## src/rtl/div_arbiter.sv

```systemverilog
// Two-requester round-robin arbiter sharing one repeated-subtraction divider.
// Optional macro DIV_ZERO_CHECK_EN: a zero divisor ends the division with err set.
module div_arbiter #(
  parameter int unsigned WIDTH = 16
) (
  input  logic             Clk,
  input  logic             Rst,
  input  logic             req0,
  input  logic [WIDTH-1:0] A0,
  input  logic [WIDTH-1:0] B0,
  input  logic             req1,
  input  logic [WIDTH-1:0] A1,
  input  logic [WIDTH-1:0] B1,
  output logic [WIDTH-1:0] count,
  output logic [WIDTH-1:0] rem,
  output logic             ack0,
  output logic             ack1,
  output logic             busy,
  output logic             err
);

  localparam logic [1:0] IDLE = 2'd0;
  localparam logic [1:0] RUN  = 2'd1;
  localparam logic [1:0] DONE = 2'd2;

  logic [1:0]       state, state_nxt;
  logic [WIDTH-1:0] m, m_nxt;
  logic [WIDTH-1:0] n, n_nxt;
  logic [WIDTH-1:0] q, q_nxt;
  logic [WIDTH-1:0] count_nxt, rem_nxt;
  logic             ack0_nxt, ack1_nxt, busy_nxt;
  logic             gnt, gnt_nxt;
  logic             last, last_nxt;
  logic             pick;

`ifdef DIV_ZERO_CHECK_EN
  logic err_q, err_nxt;
  assign err = err_q;
`else
  assign err = 1'b0;
`endif

  // State and datapath registers; reset leaves requester 1 as last served
  always_ff @(posedge Clk or posedge Rst) begin
    if (Rst) begin
      state <= IDLE;
      m     <= '0;
      n     <= '0;
      q     <= '0;
      count <= '0;
      rem   <= '0;
      ack0  <= 1'b0;
      ack1  <= 1'b0;
      busy  <= 1'b0;
      gnt   <= 1'b0;
      last  <= 1'b1;
`ifdef DIV_ZERO_CHECK_EN
      err_q <= 1'b0;
`endif
    end else begin
      state <= state_nxt;
      m     <= m_nxt;
      n     <= n_nxt;
      q     <= q_nxt;
      count <= count_nxt;
      rem   <= rem_nxt;
      ack0  <= ack0_nxt;
      ack1  <= ack1_nxt;
      busy  <= busy_nxt;
      gnt   <= gnt_nxt;
      last  <= last_nxt;
`ifdef DIV_ZERO_CHECK_EN
      err_q <= err_nxt;
`endif
    end
  end

  // Next-state and next-output logic
  always_comb begin
    state_nxt = state;
    m_nxt     = m;
    n_nxt     = n;
    q_nxt     = q;
    count_nxt = count;
    rem_nxt   = rem;
    ack0_nxt  = ack0;
    ack1_nxt  = ack1;
    busy_nxt  = busy;
    gnt_nxt   = gnt;
    last_nxt  = last;
`ifdef DIV_ZERO_CHECK_EN
    err_nxt   = err_q;
`endif
    // On a tie the requester not served last wins
    pick = (req0 && req1) ? ~last : req1;

    case (state)
      IDLE: begin
        if (req0 || req1) begin
          gnt_nxt   = pick;
          m_nxt     = pick ? A1 : A0;
          n_nxt     = pick ? B1 : B0;
          q_nxt     = '0;
          busy_nxt  = 1'b1;
          state_nxt = RUN;
`ifdef DIV_ZERO_CHECK_EN
          err_nxt   = 1'b0;
`endif
        end
      end
      RUN: begin
`ifdef DIV_ZERO_CHECK_EN
        if (n == '0) begin
          count_nxt = '1;
          rem_nxt   = m;
          err_nxt   = 1'b1;
          ack0_nxt  = ~gnt;
          ack1_nxt  = gnt;
          state_nxt = DONE;
        end else
`endif
        if (m >= n) begin
          m_nxt = m - n;
          q_nxt = q + WIDTH'(1);
        end else begin
          count_nxt = q;
          rem_nxt   = m;
          ack0_nxt  = ~gnt;
          ack1_nxt  = gnt;
          state_nxt = DONE;
        end
      end
      DONE: begin
        ack0_nxt  = 1'b0;
        ack1_nxt  = 1'b0;
        busy_nxt  = 1'b0;
        last_nxt  = gnt;
        state_nxt = IDLE;
      end
      default: begin
        state_nxt = IDLE;
      end
    endcase
  end

endmodule

```

## config.mk

```make
export PLATFORM = asap7
export DESIGN_NAME = div_arbiter
export DESIGN_NICKNAME = d
export VERILOG_FILES = /design/src/rtl/div_arbiter.sv
export SDC_FILE = /design/constraint.sdc
export NUM_CORES = 1
export LEC_CHECK = 0
export ABC_AREA = 1
export BUFFER_PORTS_ARGS = -buffer_cell BUFx2_ASAP7_75t_R
export CAP_MARGIN = 10
export CORE_MARGIN = 2
export CORE_UTILIZATION = 45
export CORNER = WC
export CTS_CLUSTER_SIZE = 10
export DETAILED_ROUTE_END_ITERATION = 8
export HOLD_SLACK_MARGIN = 6.0
export PLACE_DENSITY = 0.67
export SYNTH_ARGS = -nofsm -noshare
export SYNTH_HDL_FRONTEND = slang
export SYNTH_SLANG_ARGS = --single-unit
export TNS_END_PERCENT = 1
```

## constraint.sdc

```tcl
# times in ps, capacitances in fF
create_clock -name Clk -period 1620 [get_ports Clk]
set_input_delay 243 -clock Clk [delete_from_list [all_inputs] [get_ports Clk]]
set_output_delay 243 -clock Clk [all_outputs]
set_load 1 [all_outputs]
```

## Word-level counts from Yosys, hierarchy flattened

Cells that the tools add are included.

| operators by class | value |
|---|---|
| add/sub/neg operators | 2 |
| multipliers | 0 |
| divide/modulo/power cells | 0 |
| order comparisons | 1 |
| equal/unequal tests | 5 |
| shifts and indexed selects | 0 |
| multiplexer cells | 18 |
| bitwise gates (word level) | 3 |
| reductions and logical operators | 12 |

Operator list:

| kind | count |
|---|---|
| 16-bit two-way mux | 6 |
| 16-bit one-hot mux with 2 select lines | 2 |
| 16-bit by 1-bit adder with 16-bit output, second input constant | 1 |
| 16-bit greater-or-equal comparator | 1 |
| 16-bit subtractor | 1 |
| 2-bit AND reduction | 5 |
| 2-bit != test, second input constant | 3 |
| 1-bit one-hot mux with 2 select lines | 3 |
| 2-bit nonzero test | 3 |
| 1-bit two-way mux | 4 |
| 2-bit two-way mux | 2 |
| 2-bit one-hot mux with 2 select lines | 1 |
| 1-bit NOT | 3 |
| 3-bit AND reduction | 1 |
| 2-bit by 1-bit == test with 1-bit output, second input constant | 1 |
| 2-bit == test, second input constant | 1 |
| 2-bit logical NOT | 1 |
| 1-bit logical AND | 1 |
| 1-bit logical OR | 1 |

| storage, ports and cells | value |
|---|---|
| register bits after elaboration | 87 |
| bits in latches | 0 |
| RAM bits | 0 |
| bits in read-only memories | 0 |
| input port bits | 68 |
| output and inout bits | 36 |
| word-level logic and storage cells | 52 |
| memories kept | 0 |

## Longest topological paths before layout

Gate-level depths: netlist of run 1.

| depth | value |
|---|---|
| depth in word-level cells | 5 |
| depth in mapped cells | 14 |
| gate-level depth less buffers | 13 |

## Least setup slack after synthesis of run 1

Ideal clock, no wire load.

| path | value |
|---|---|
| path kind | flip-flop to flip-flop |
| start point | reg m[0] |
| end point | reg m[7] |
| setup time | 39.6 ps |
| arrival | 499.9 ps |
| required time | 1580.4 ps |
| path slack | 1080.5 ps |
| stages on the path, launching flop included | 14 |
| path buffers | 2 |
| period minus slack after synthesis | 539.5 ps |
| cells stage by stage | DFFASRHQNx1 NAND2x1 INVx1 FAx1 INVx1 NOR2x1 OAI21x1 OAI21x1 AOI21x1 OAI21x1 BUFx6f BUFx12f OAI21x1 OAI21x1 |

| between the ends | value |
|---|---|
| cells in the longest elaborated chain, start to end | 3 |
| elaborated cells between the ends (all ways) | 6 |
| classes of those cells | add/sub (1); order compare (1); eq/ne (1); mux (2); reduce/logical (1) |

Ends and longest elaborated chain:

| item | RTL line | source |
|---|---|---|
| from (decl) | 27 | `logic [WIDTH-1:0] m, m_nxt;` |
| from (signal assigned) | 62 | `m <= m_nxt;` |
| 16-bit subtractor / 16-bit greater-or-equal comparator (equally long branches) | 123, 122 |  |
| 16-bit two-way mux / 2-bit != test (equally long branches) | n/a |  |
| 16-bit one-hot mux with 2 select lines / 3-bit AND reduction (equally long branches) | n/a |  |

Several ways; a longest one is shown, not always the timed one. The select of a mux whose other input is x is not followed.
A chain may end at the register's enable or synchronous reset.

## Worst setup path in the final report of run 1

| path | value |
|---|---|
| start point | reg m[0] |
| end point | reg q[15] |

| between the ends | value |
|---|---|
| cells in the longest elaborated chain, start to end | 3 |

Ends and longest elaborated chain:

| item | RTL line | source |
|---|---|---|
| 16-bit greater-or-equal comparator | 122 | `if (m >= n) begin` |
| 2-bit != test (no source line) | n/a |  |
| 3-bit AND reduction (no source line) | n/a |  |
| to (signal assigned) | 64 | `q <= q_nxt;` |
| to (decl) | 29 | `logic [WIDTH-1:0] q, q_nxt;` |

No other way between the ends.

==> run summary, run 1 <==
final WL - 1720 um
# resized after CTS - 0
status - finished clean
#FFs+latches synth - 87
critical path peak fanout - 30
RSZ-0062 raised after global routing - false
fin nets - 909
DPL Wire Length - 1360 um
worst setup path endpoint - q[15]$_DFFE_PP0P_
Initial Util - 0.461
final setup fails - 0
total CTS buffers - 9
Setup crit start - m[0]$_DFFE_PP0P_
top post-synthesis cells by area - DFFASRHQNx1, OA21x2, NAND2x1
crit start category - register
GR Overflow Total - 0
WL M4 - 137 um
GP Congestion - 0.585
Top Usage Layer GRT - M2
die area - 316 um2
Pre-Repair DR Iteration Count - 4
Synth Flop Type - DFFASRHQNx1
Synth Area per Inst - 0.129 um2
Cell variety after synth - 32
DRC - 0
total power - 0.402 mW
TritonCTS clock tree - done
fin worst setup slack - 806 ps
reg-to-reg startpoint - m[0]$_DFFE_PP0P_
top-area cell type share of the netlist area - 0.386
GR Util M3 - 0.138
Async SR Flop Fraction - 1.00
area leader, netlist - DFFASRHQNx1
grt M4 use - 0.0219
Post-CTS Setup Bufs - 0
flop2flop setup slack - 806 ps
H-tree depth - 3
Peak VDD IR - 1.07 mV
synth warn - 1
FMAX - 1.23 GHz
worst hold stages - 1
Vias - 5892
Clock Tree Buf Depth - 2
Antenna Nets Post-Route - 0
die height - 17.8 um
fin. max-slew vios - 0
Critical Path Sink Type - register
Die Width - 17.8 um
P_leak - 873 nW
FF-to-FF End - q[15]$_DFFE_PP0P_
most frequent cells in the layout - BUFx2, INVx1, NAND2x1, DFFASRHQNx1, TIEHIx1
Req. time, crit path - 1682 ps
dpl ws - 706 ps
WL/cell - 1.82 um
vias in the first global route - 5760
gr usage total - 0.0673
Diodes inserted - 0
number of max-cap violations - 0
largest net degree at the start of global routing - 53
ratio of cells with drive above 1 in the final layout - 0.291
R2R depth - 12
Worst-path clk slew - 42 ps
clk sinks - 87
Cell Pwr Density - 4070 nW/um2
Site Rows - 50
IO Pins - 104
M2 global-route usage - 0.144
synthesized area - 85.5 um2
Slew headroom - 0.221
quantity of hold-fixing buffers added after cts - 0
crit path time final - 814 ps
Mapped Cells - 663
Area Growth Syn to Fin - 15.6%
fin crit share - 0.502
Final Hold Viols - 0
most common cell after layout, fill and taps aside - BUFx2
worst min-delay path class - reg -> reg
drt via density - 6.23
M3 routed WL - 858 um
port bufs - 102
Root Buffer - BUFx4
type of the worst setup path - reg -> reg
Least-Margin Pin Slew - 249 ps
CP arrival - 876 ps
first-pass GRT wire length - 2820 um
clock latency on the worst-skew pair - 96 ps
Core Footprint - 185 um2
final clock skew - 7.37 ps
setup TNS - 0 ps
wire length on M2 - 656 um
sequential share of the synthesized area - 0.386
DRT iter0 DRCs - 77
state kept, by name (all words and copies together) (netlist names):
register and cells:
state 2, busy 1, ack0 1, n 16, q 16, count 16, gnt 1, rem 16
m 16, last 1, ack1 1
metrics by stage:
stage	hold WS, ps	utilization	instances	instance area, um2
2_1_floorplan	83.9	-	749	89.2
3_3_place_gp	91.0	0.524	929	97.1
3_5_place_dp	92.1	0.524	929	97.1
4_1_cts	91.4	0.534	945	98.8
5_1_grt	94.5	0.534	945	98.8
6_report	90.6	0.534	945	98.8
layout make-up:
cell class / instances / area, um2
fill: 1064 / 86.3
tie: 88 / 3.85
clock inverter: 3 / 0.306
inverter: 112 / 4.97
tap: 100 / 2.92
timing repair buffer: 109 / 7.95
sequential: 87 / 33.0
multi-input combinational: 433 / 44.4
clock buffer: 13 / 1.44
how the worst min path moves through the flow:
stage,to,startpoint,slack [ps]
floorplan,last$_DFFE_PP1P_,last$_DFFE_PP1P_,84
global placement,q[8]$_DFFE_PP0P_,q[8]$_DFFE_PP0P_,91
detailed placement,q[3]$_DFFE_PP0P_,q[3]$_DFFE_PP0P_,92
CTS,q[3]$_DFFE_PP0P_,q[3]$_DFFE_PP0P_,91
global route,last$_DFFE_PP1P_,last$_DFFE_PP1P_,94
finish,last$_DFFE_PP1P_,last$_DFFE_PP1P_,91
cells in the mapped netlist, types with 2 or more instances:
| master | instances |
|---|---|
| OAI21x1 | 45 |
| AOI21x1 | 57 |
| BUFx3 | 4 |
| INVx1 | 112 |
| BUFx2 | 17 |
| BUFx12f | 3 |
| DFFASRHQNx1 | 87 |
| OR2x2 | 6 |
| NAND2x2 | 7 |
| OA21x2 | 79 |
| NAND2x1 | 90 |
| AO21x1 | 49 |
| OR3x1 | 3 |
| XOR2x2 | 17 |
| AND3x1 | 13 |
| BUFx6f | 4 |
| AND2x2 | 5 |
| XNOR2x2 | 2 |
| NOR2x1 | 50 |
power by group:
part | switching (mW) | total, mW | internal [mW] | leakage [nW]
sequential | 0.0201 | 0.104 | 0.0840 | 212
combinational | 0.149 | 0.267 | 0.117 | 632
clock | 0.0175 | 0.0309 | 0.0134 | 29.6
total | 0.187 | 0.402 | 0.214 | 873
cell families after synthesis:
kind of cell | count (synthesis) | synth area share
AO/OA/AOI/OAI | 233 | 0.288
XOR/XNOR | 20 | 0.0377
adder cells (fa/ha/maj) | 1 | 0.00239
buffers and inverters | 141 | 0.0933
flip-flops | 87 | 0.386
other | 2 | 0.00102
AND/OR/NAND/NOR | 179 | 0.191
layer usage:
metal  up-vias  share of wire
M7           -              0
M1        2368              -
M4          66          0.080
M6           0              0
M2        3179           0.38
M3         279           0.50
M5           0          0.040
worst max-delay path, cell delays in order (launching register included):
cell         delay [ps]
DFFASRHQNx1         127
NAND2x1              47
INVx1                30
FAx1                 37
INVx1                34
NOR2x1               30
OAI21x1              24
OAI21x1              42
AOI21x1              35
OAI21x1             112
BUFx2               161
NOR2x1               54
AOI21x1              27
No activity file was read; power rests on OpenSTA's default activity.
==> inputs of run 2 (changes only) <==
==> constraint.sdc (replaced) <==
# times in ps, capacitances in fF
create_clock -name Clk -period 764 [get_ports Clk]
set_input_delay 114.6 -clock Clk [delete_from_list [all_inputs] [get_ports Clk]]
set_output_delay 114.6 -clock Clk [all_outputs]
set_load 1 [all_outputs]
==> run summary, run 2 (synthesis gave the netlist of run 1 again) <==
gr usage total - 0.0668 (was 0.0673)
worst setup path endpoint - m[9]$_DFFE_PP0P_ (was q[15]$_DFFE_PP0P_)
H-tree depth - 3 (unchanged)
Clock Tree Buf Depth - 2 (unchanged)
status - finished clean (unchanged)
Root Buffer - BUFx4 (unchanged)
slowest cell delay on critical path - 125 ps (was 161 ps)
fin crit share - 0.838 (was 0.502)
TritonCTS clock tree - done (unchanged)
crit start category - register (unchanged)
Least-Margin Pin Slew - 261 ps (was 249 ps)
Diodes inserted - 0 (unchanged)
Post-CTS Setup Bufs - 0 (unchanged)
Cell Pwr Density - 8610 nW/um2 (was 4070 nW/um2)
RSZ-0062 raised after global routing - false (unchanged)
wire length on M2 - 658 um (was 656 um)
GP Congestion - 0.583 (was 0.585)
Site Rows - 50 (unchanged)
port bufs - 102 (unchanged)
crit path time final - 640 ps (was 814 ps)
Final Hold Viols - 0 (unchanged)
most frequent cells in the layout - INVx1, BUFx2, NAND2x1, DFFASRHQNx1, TIEHIx1 (was BUFx2, INVx1, NAND2x1, DFFASRHQNx1, TIEHIx1)
flop2flop setup slack - 124 ps (was 806 ps)
ratio of cells with drive above 1 in the final layout - 0.291 (unchanged)
Die Width - 17.8 um (unchanged)
setup TNS - 0 ps (unchanged)
Gate power share - 0.666 (was 0.664)
Req. time, crit path - 827 ps (was 1682 ps)
WL M4 - 129 um (was 137 um)
Antenna Nets Post-Route - 0 (unchanged)
number of max-cap violations - 0 (unchanged)
final WL - 1720 um (about the same)
total CTS buffers - 9 (unchanged)
Core Footprint - 185 um2 (unchanged)
P_sw - 0.399 mW (was 0.187 mW)
first-pass GRT wire length - 2770 um (was 2820 um)
Power Internal - 0.452 mW (was 0.214 mW)
M3 routed WL - 864 um (was 858 um)
IO Pins - 104 (unchanged)
vias in the first global route - 5711 (was 5760)
Vias - 5923 (was 5892)
die height - 17.8 um (unchanged)
fin nets - 909 (unchanged)
clock power share - 0.075 (was 0.077)
WL/cell - 1.82 um (about the same)
Initial Util - 0.461 (unchanged)
# resized after CTS - 0 (unchanged)
crit path cell chain - NAND2x1, INVx1, FAx1, INVx1, NOR2x1, OAI21x1, OAI21x1, AOI21x1, OAI21x1, BUFx2, NOR2x1, AOI21x1 (unchanged)
CP arrival - 703 ps (was 876 ps)
worst min-delay path class - in -> reg (was reg -> reg)
critical path peak fanout - 20 (was 30)
final setup fails - 0 (unchanged)
DRT iter0 DRCs - 84 (was 77)
final clock skew - 7.60 ps (was 7.37 ps)
largest net degree at the start of global routing - 69 (was 53)
Worst-path clk slew - 42 ps (about the same)
fin. max-slew vios - 0 (unchanged)
Area Growth Syn to Fin - 15.9% (was 15.6%)
P_leak - 873 nW (about the same)
Worst path most repeated cell - OAI21x1 (unchanged)
clk sinks - 87 (unchanged)
drt via density - 6.27 (was 6.23)
FF-to-FF End - m[9]$_DFFE_PP0P_ (was q[15]$_DFFE_PP0P_)
DRC - 0 (unchanged)
Slew headroom - 0.185 (was 0.221)
Critical Path Sink Type - register (unchanged)
Peak VDD IR - 2.66 mV (was 1.07 mV)
R2R depth - 12 (unchanged)
CP max stage cell - DFFASRHQNx1 (was BUFx2)
GR Overflow Total - 0 (unchanged)
sw frac - 0.469 (was 0.465)
clock latency on the worst-skew pair - 97 ps (was 96 ps)
Pre-Repair DR Iteration Count - 3 (was 4)
FMAX - 1.56 GHz (was 1.23 GHz)
placed insts - 929 (unchanged)
die area - 316 um2 (unchanged)
type of the worst setup path - reg -> reg (unchanged)
reg-to-reg startpoint - m[0]$_DFFE_PP0P_ (unchanged)
Seq pwr share - 0.259 (about the same)
quantity of hold-fixing buffers added after cts - 0 (unchanged)
DPL Wire Length - 1340 um (was 1360 um)
fin cells - 945 (unchanged)
Setup crit start - m[0]$_DFFE_PP0P_ (unchanged)
## run 2: worst max-delay path, delay by kind of cell (launching register included)
kind,cells,cell delay [ps]
simple gates,3,123
buf+inv,3,165
compound gates,5,145
flops,1,125
fa+ha+maj,1,35
## run 2: worst min path at each step
stage | to | start | depth (start not counted) | slack [ps]
final | n[7]$_DFFE_PP0P_ | B1[7] | 3 | 63
after global routing | n[12]$_DFFE_PP0P_ | B1[12] | 3 | 56
after CTS | n[11]$_DFFE_PP0P_ | B1[11] | 3 | 58
after detailed placement | q[8]$_DFFE_PP0P_ | q[8]$_DFFE_PP0P_ | 1 | 92
after global placement | q[8]$_DFFE_PP0P_ | q[8]$_DFFE_PP0P_ | 1 | 91
after floorplan | last$_DFFE_PP1P_ | last$_DFFE_PP1P_ | 1 | 84
## run 2: layer usage
metal,global-route usage,vias up,share of wire
M1,-,2368,-
M2,0.140,3208,0.38
M3,0.138,275,0.50
M4,0.0224,72,0.075
M5,0.0247,0,0.042
M6,0,0,0
M7,0,-,0
## run 2: cell type report
type / count / area [um2]
inverter: 112 / 4.97
fill: 1025 / 86.2
multi-input combinational: 433 / 44.4
clock inverter: 5 / 0.685
tie: 88 / 3.85
clock buffer: 11 / 1.20
timing repair buffer: 109 / 7.99
tap: 100 / 2.92
sequential: 87 / 33.0
## run 2: stage by stage
step / instance area (um2) / hold WS [ps] / total power, mW / util / setup WS, ps
6_report: 99.0 / 63.1 / 0.852 / 0.535 / 124
5_1_grt: 99.0 / 56.0 / 0.895 / 0.535 / 98.6
4_1_cts: 99.0 / 58.5 / 0.858 / 0.535 / 128
3_5_place_dp: 97.1 / 91.7 / 0.794 / 0.524 / 133
3_3_place_gp: 97.1 / 91.0 / 0.787 / 0.524 / 145
2_1_floorplan: 89.2 / 83.9 / 0.738 / - / 119
## run 2: power groups by stage
stage,registers [mW],logic [mW],clock network [mW]
finish,0.221,0.567,0.0643
global route,0.224,0.602,0.0684
CTS,0.221,0.572,0.0654
detailed placement,0.224,0.570,0
global placement,0.224,0.564,0
floorplan,0.218,0.520,0
==> inputs of run 3 (changes only) <==
--- a/config.mk
+++ b/config.mk
@@ -5,7 +5,7 @@
 export SDC_FILE = /design/constraint.sdc
 export NUM_CORES = 1
 export LEC_CHECK = 0
-export ABC_AREA = 1
+export ABC_AREA = 0
 export BUFFER_PORTS_ARGS = -buffer_cell BUFx2_ASAP7_75t_R
 export CAP_MARGIN = 10
 export CORE_MARGIN = 2
==> constraint.sdc (replaced) <==
# times in ps, capacitances in fF
create_clock -name Clk -period 596 [get_ports Clk]
set_input_delay 89.4 -clock Clk [delete_from_list [all_inputs] [get_ports Clk]]
set_output_delay 89.4 -clock Clk [all_outputs]
set_load 1 [all_outputs]
==> run summary, run 3 <==
DPL Wire Length - 1440 um (was 1340 um)
most common cell after layout, fill and taps aside - BUFx2
DRT iter0 DRCs - 158 (was 84)
sequential share of the synthesized area - 0.398 (was 0.386)
Synth Area per Inst - 0.135 um2 (was 0.129 um2)
Site Rows - 49 (was 50)
area leader, netlist - DFFASRHQNx1 (unchanged)
GR Overflow Total - 0 (unchanged)
port bufs - 102 (unchanged)
die area - 309 um2 (was 316 um2)
Mapped Cells - 613 (was 663)
wire length on M2 - 692 um (was 658 um)
WL M4 - 163 um (was 129 um)
worst min-delay path class - in -> reg (unchanged)
sw frac - 0.413 (was 0.469)
Peak VDD IR - 2.61 mV (was 2.66 mV)
crit path time final - 580 ps (was 640 ps)
Antenna Nets Post-Route - 0 (unchanged)
final clock skew - 6.49 ps (was 7.60 ps)
number of max-cap violations - 0 (unchanged)
fin crit share - 0.974 (was 0.838)
Clock Tree Buf Depth - 2 (unchanged)
Layout Utilization - 0.559 (was 0.535)
TritonCTS clock tree - done (unchanged)
Cell Pwr Density - 10500 nW/um2 (was 8610 nW/um2)
Req. time, crit path - 662 ps (was 827 ps)
synthesized area - 82.9 um2 (was 85.5 um2)
Gate power share - 0.668 (was 0.666)
vias in the first global route - 5727 (was 5711)
DRC - 0 (unchanged)
die height - 17.6 um (was 17.8 um)
most frequent cells in the layout - BUFx2, INVx1, DFFASRHQNx1, TIEHIx1, NAND2x1 (was INVx1, BUFx2, NAND2x1, DFFASRHQNx1, TIEHIx1)
synth warn - 1 (unchanged)
top post-synthesis cells by area - DFFASRHQNx1, NAND2x1, OA21x2 (was DFFASRHQNx1, OA21x2, NAND2x1)
Worst-path clk slew - 39 ps (was 42 ps)
clock power share - 0.077 (was 0.075)
status - finished clean (unchanged)
area of the multi-input gates - 42.8 um2 (was 44.4 um2)
Least-Margin Pin Slew - 229 ps (was 261 ps)
final setup fails - 0 (unchanged)
register area - 33.0 um2 (unchanged)
WL/cell - 1.93 um (was 1.82 um)
type of the worst setup path - reg -> reg (unchanged)
total CTS buffers - 9 (unchanged)
gr usage total - 0.0708 (was 0.0668)
first-pass GRT wire length - 2850 um (was 2770 um)
critical path peak fanout - 17 (was 20)
P_sw - 0.434 mW (was 0.399 mW)
Slew headroom - 0.286 (was 0.185)
total power - 1.05 mW (was 0.852 mW)
CP arrival - 646 ps (was 703 ps)
Root Buffer - BUFx4 (unchanged)
H-tree depth - 3 (unchanged)
crit start category - register (unchanged)
setup TNS - 0 ps (unchanged)
most frequent cells after synthesis - INVx1, DFFASRHQNx1, NAND2x1 (was INVx1, NAND2x1, DFFASRHQNx1)
top-area cell type share of the netlist area - 0.398 (was 0.386)
fin nets - 891 (was 909)
M3 routed WL - 854 um (was 864 um)
Diodes inserted - 0 (unchanged)
final WL - 1790 um (was 1720 um)
GP Congestion - 0.587 (was 0.583)
Die Width - 17.6 um (was 17.8 um)
FMAX - 1.72 GHz (was 1.56 GHz)
Power Internal - 0.615 mW (was 0.452 mW)
Vias - 6118 (was 5923)
Core Footprint - 179 um2 (was 185 um2)
drt via density - 6.61 (was 6.27)
largest net degree at the start of global routing - 62 (was 69)
ratio of cells with drive above 1 in the final layout - 0.407 (was 0.291)
Area Growth Syn to Fin - 20.5% (was 15.9%)
fin. max-slew vios - 0 (unchanged)
Final Hold Viols - 0 (unchanged)
Seq pwr share - 0.254 (was 0.259)
Pre-Repair DR Iteration Count - 4 (was 3)
clk sinks - 87 (unchanged)
Critical Path Sink Type - register (unchanged)
Initial Util - 0.464 (was 0.461)
quantity of hold-fixing buffers added after cts - 0 (unchanged)
clock latency on the worst-skew pair - 94 ps (was 97 ps)
P_leak - 919 nW (was 873 nW)
#FFs+latches synth - 87 (unchanged)
Async SR Flop Fraction - 1.00 (unchanged)
RSZ-0062 raised after global routing - true (was false)
top-count cell post-synth - INVx1 (unchanged)
Cell variety after synth - 45 (was 32)
IO Pins - 104 (unchanged)
Synth Flop Type - DFFASRHQNx1 (unchanged)
Fillers - 995 (was 1025)
==> run 3: layer usage <==
layer / track usage / vias to the layer above / share of wire
M4: 0.0238 / 73 / 0.091
M2: 0.157 / 3330 / 0.39
M1: - / 2385 / -
M6: 0 / 0 / 0
M5: 0.0250 / 2 / 0.044
M7: 0 / - / 0
M3: 0.140 / 328 / 0.48
==> run 3: path summary, 6_finish.rpt <==
check,startpoint,cells past startpoint,end,slack (ps)
worst min register to register,busy$_DFFE_PP0P_,1,busy$_DFFE_PP0P_,87
min in group asynchronous,Rst,2,count[14]$_DFFE_PP0P_,36
max in group asynchronous,Rst,3,count[15]$_DFFE_PP0P_,380
worst max register to register,m[0]$_DFFE_PP0P_,13,count[14]$_DFFE_PP0P_,16
worst max-delay path,m[0]$_DFFE_PP0P_,13,count[14]$_DFFE_PP0P_,16
worst min-delay path,req0,3,busy$_DFFE_PP0P_,32
==> run 3: final cells by class <==
type | instances | area share
Clock buffer | 14 | 0.0155
Clock inverter | 2 | 0.00146
Inverter | 94 | 0.0425
Multi-Input combinational cell | 395 | 0.428
Sequential cell | 87 | 0.330
Tap cell | 98 | 0.0286
Tie cell | 88 | 0.0385
Timing Repair Buffer | 147 | 0.115
==> run 3: logic make-up after synthesis <==
family / share of synthesized area
AND/OR/NAND/NOR: 0.187
buffers and inverters: 0.0860
other: 0.00106
XOR/XNOR: 0.0445
adder cells (fa/ha/maj): 0.00563
AO/OA/AOI/OAI: 0.278
flip-flops: 0.398
==> run 3: timing repair <==
action / 4_1_cts / 5_1_grt
endpoints found under the setup margin: 15 / 43
setup buffers: 0 / 5
gates resized for setup: 0 / 8
pin swaps: 1 / 3
==> run 3: stage by stage <==
step | cell area, um2 | hold slack, ps | worst slack (ps) | instances
2_1_floorplan | 86.9 | 81.1 | -21.7 | 699
3_3_place_gp | 97.4 | 84.5 | 17.1 | 904
3_5_place_dp | 97.4 | 87.2 | 3.78 | 904
4_1_cts | 99.1 | 27.7 | 1.33 | 920
5_1_grt | 99.9 | 25.1 | -5.91 | 925
6_report | 99.9 | 31.9 | 15.5 | 925
==> run 3: critical path: stages (launching register included) <==
cell         delay [ps]
DFFASRHQNx1         104
INVx2                23
NOR2x1               25
FAx1                 53
MAJx2                52
OA211x2              44
OAI21x1              22
AND2x2               40
OAI21x1              22
OR2x2                41
INVx4                23
BUFx6f               41
NAND2x1              21
OA21x2               35
==> run 3: power by group through the flow <==
stage | combinational [mW] | clock (mW) | sequential, mW
finish | 0.702 | 0.0813 | 0.267
global route | 0.738 | 0.0869 | 0.271
CTS | 0.690 | 0.0826 | 0.267
detailed placement | 0.689 | 0 | 0.271
global placement | 0.680 | 0 | 0.270
floorplan | 0.585 | 0 | 0.267
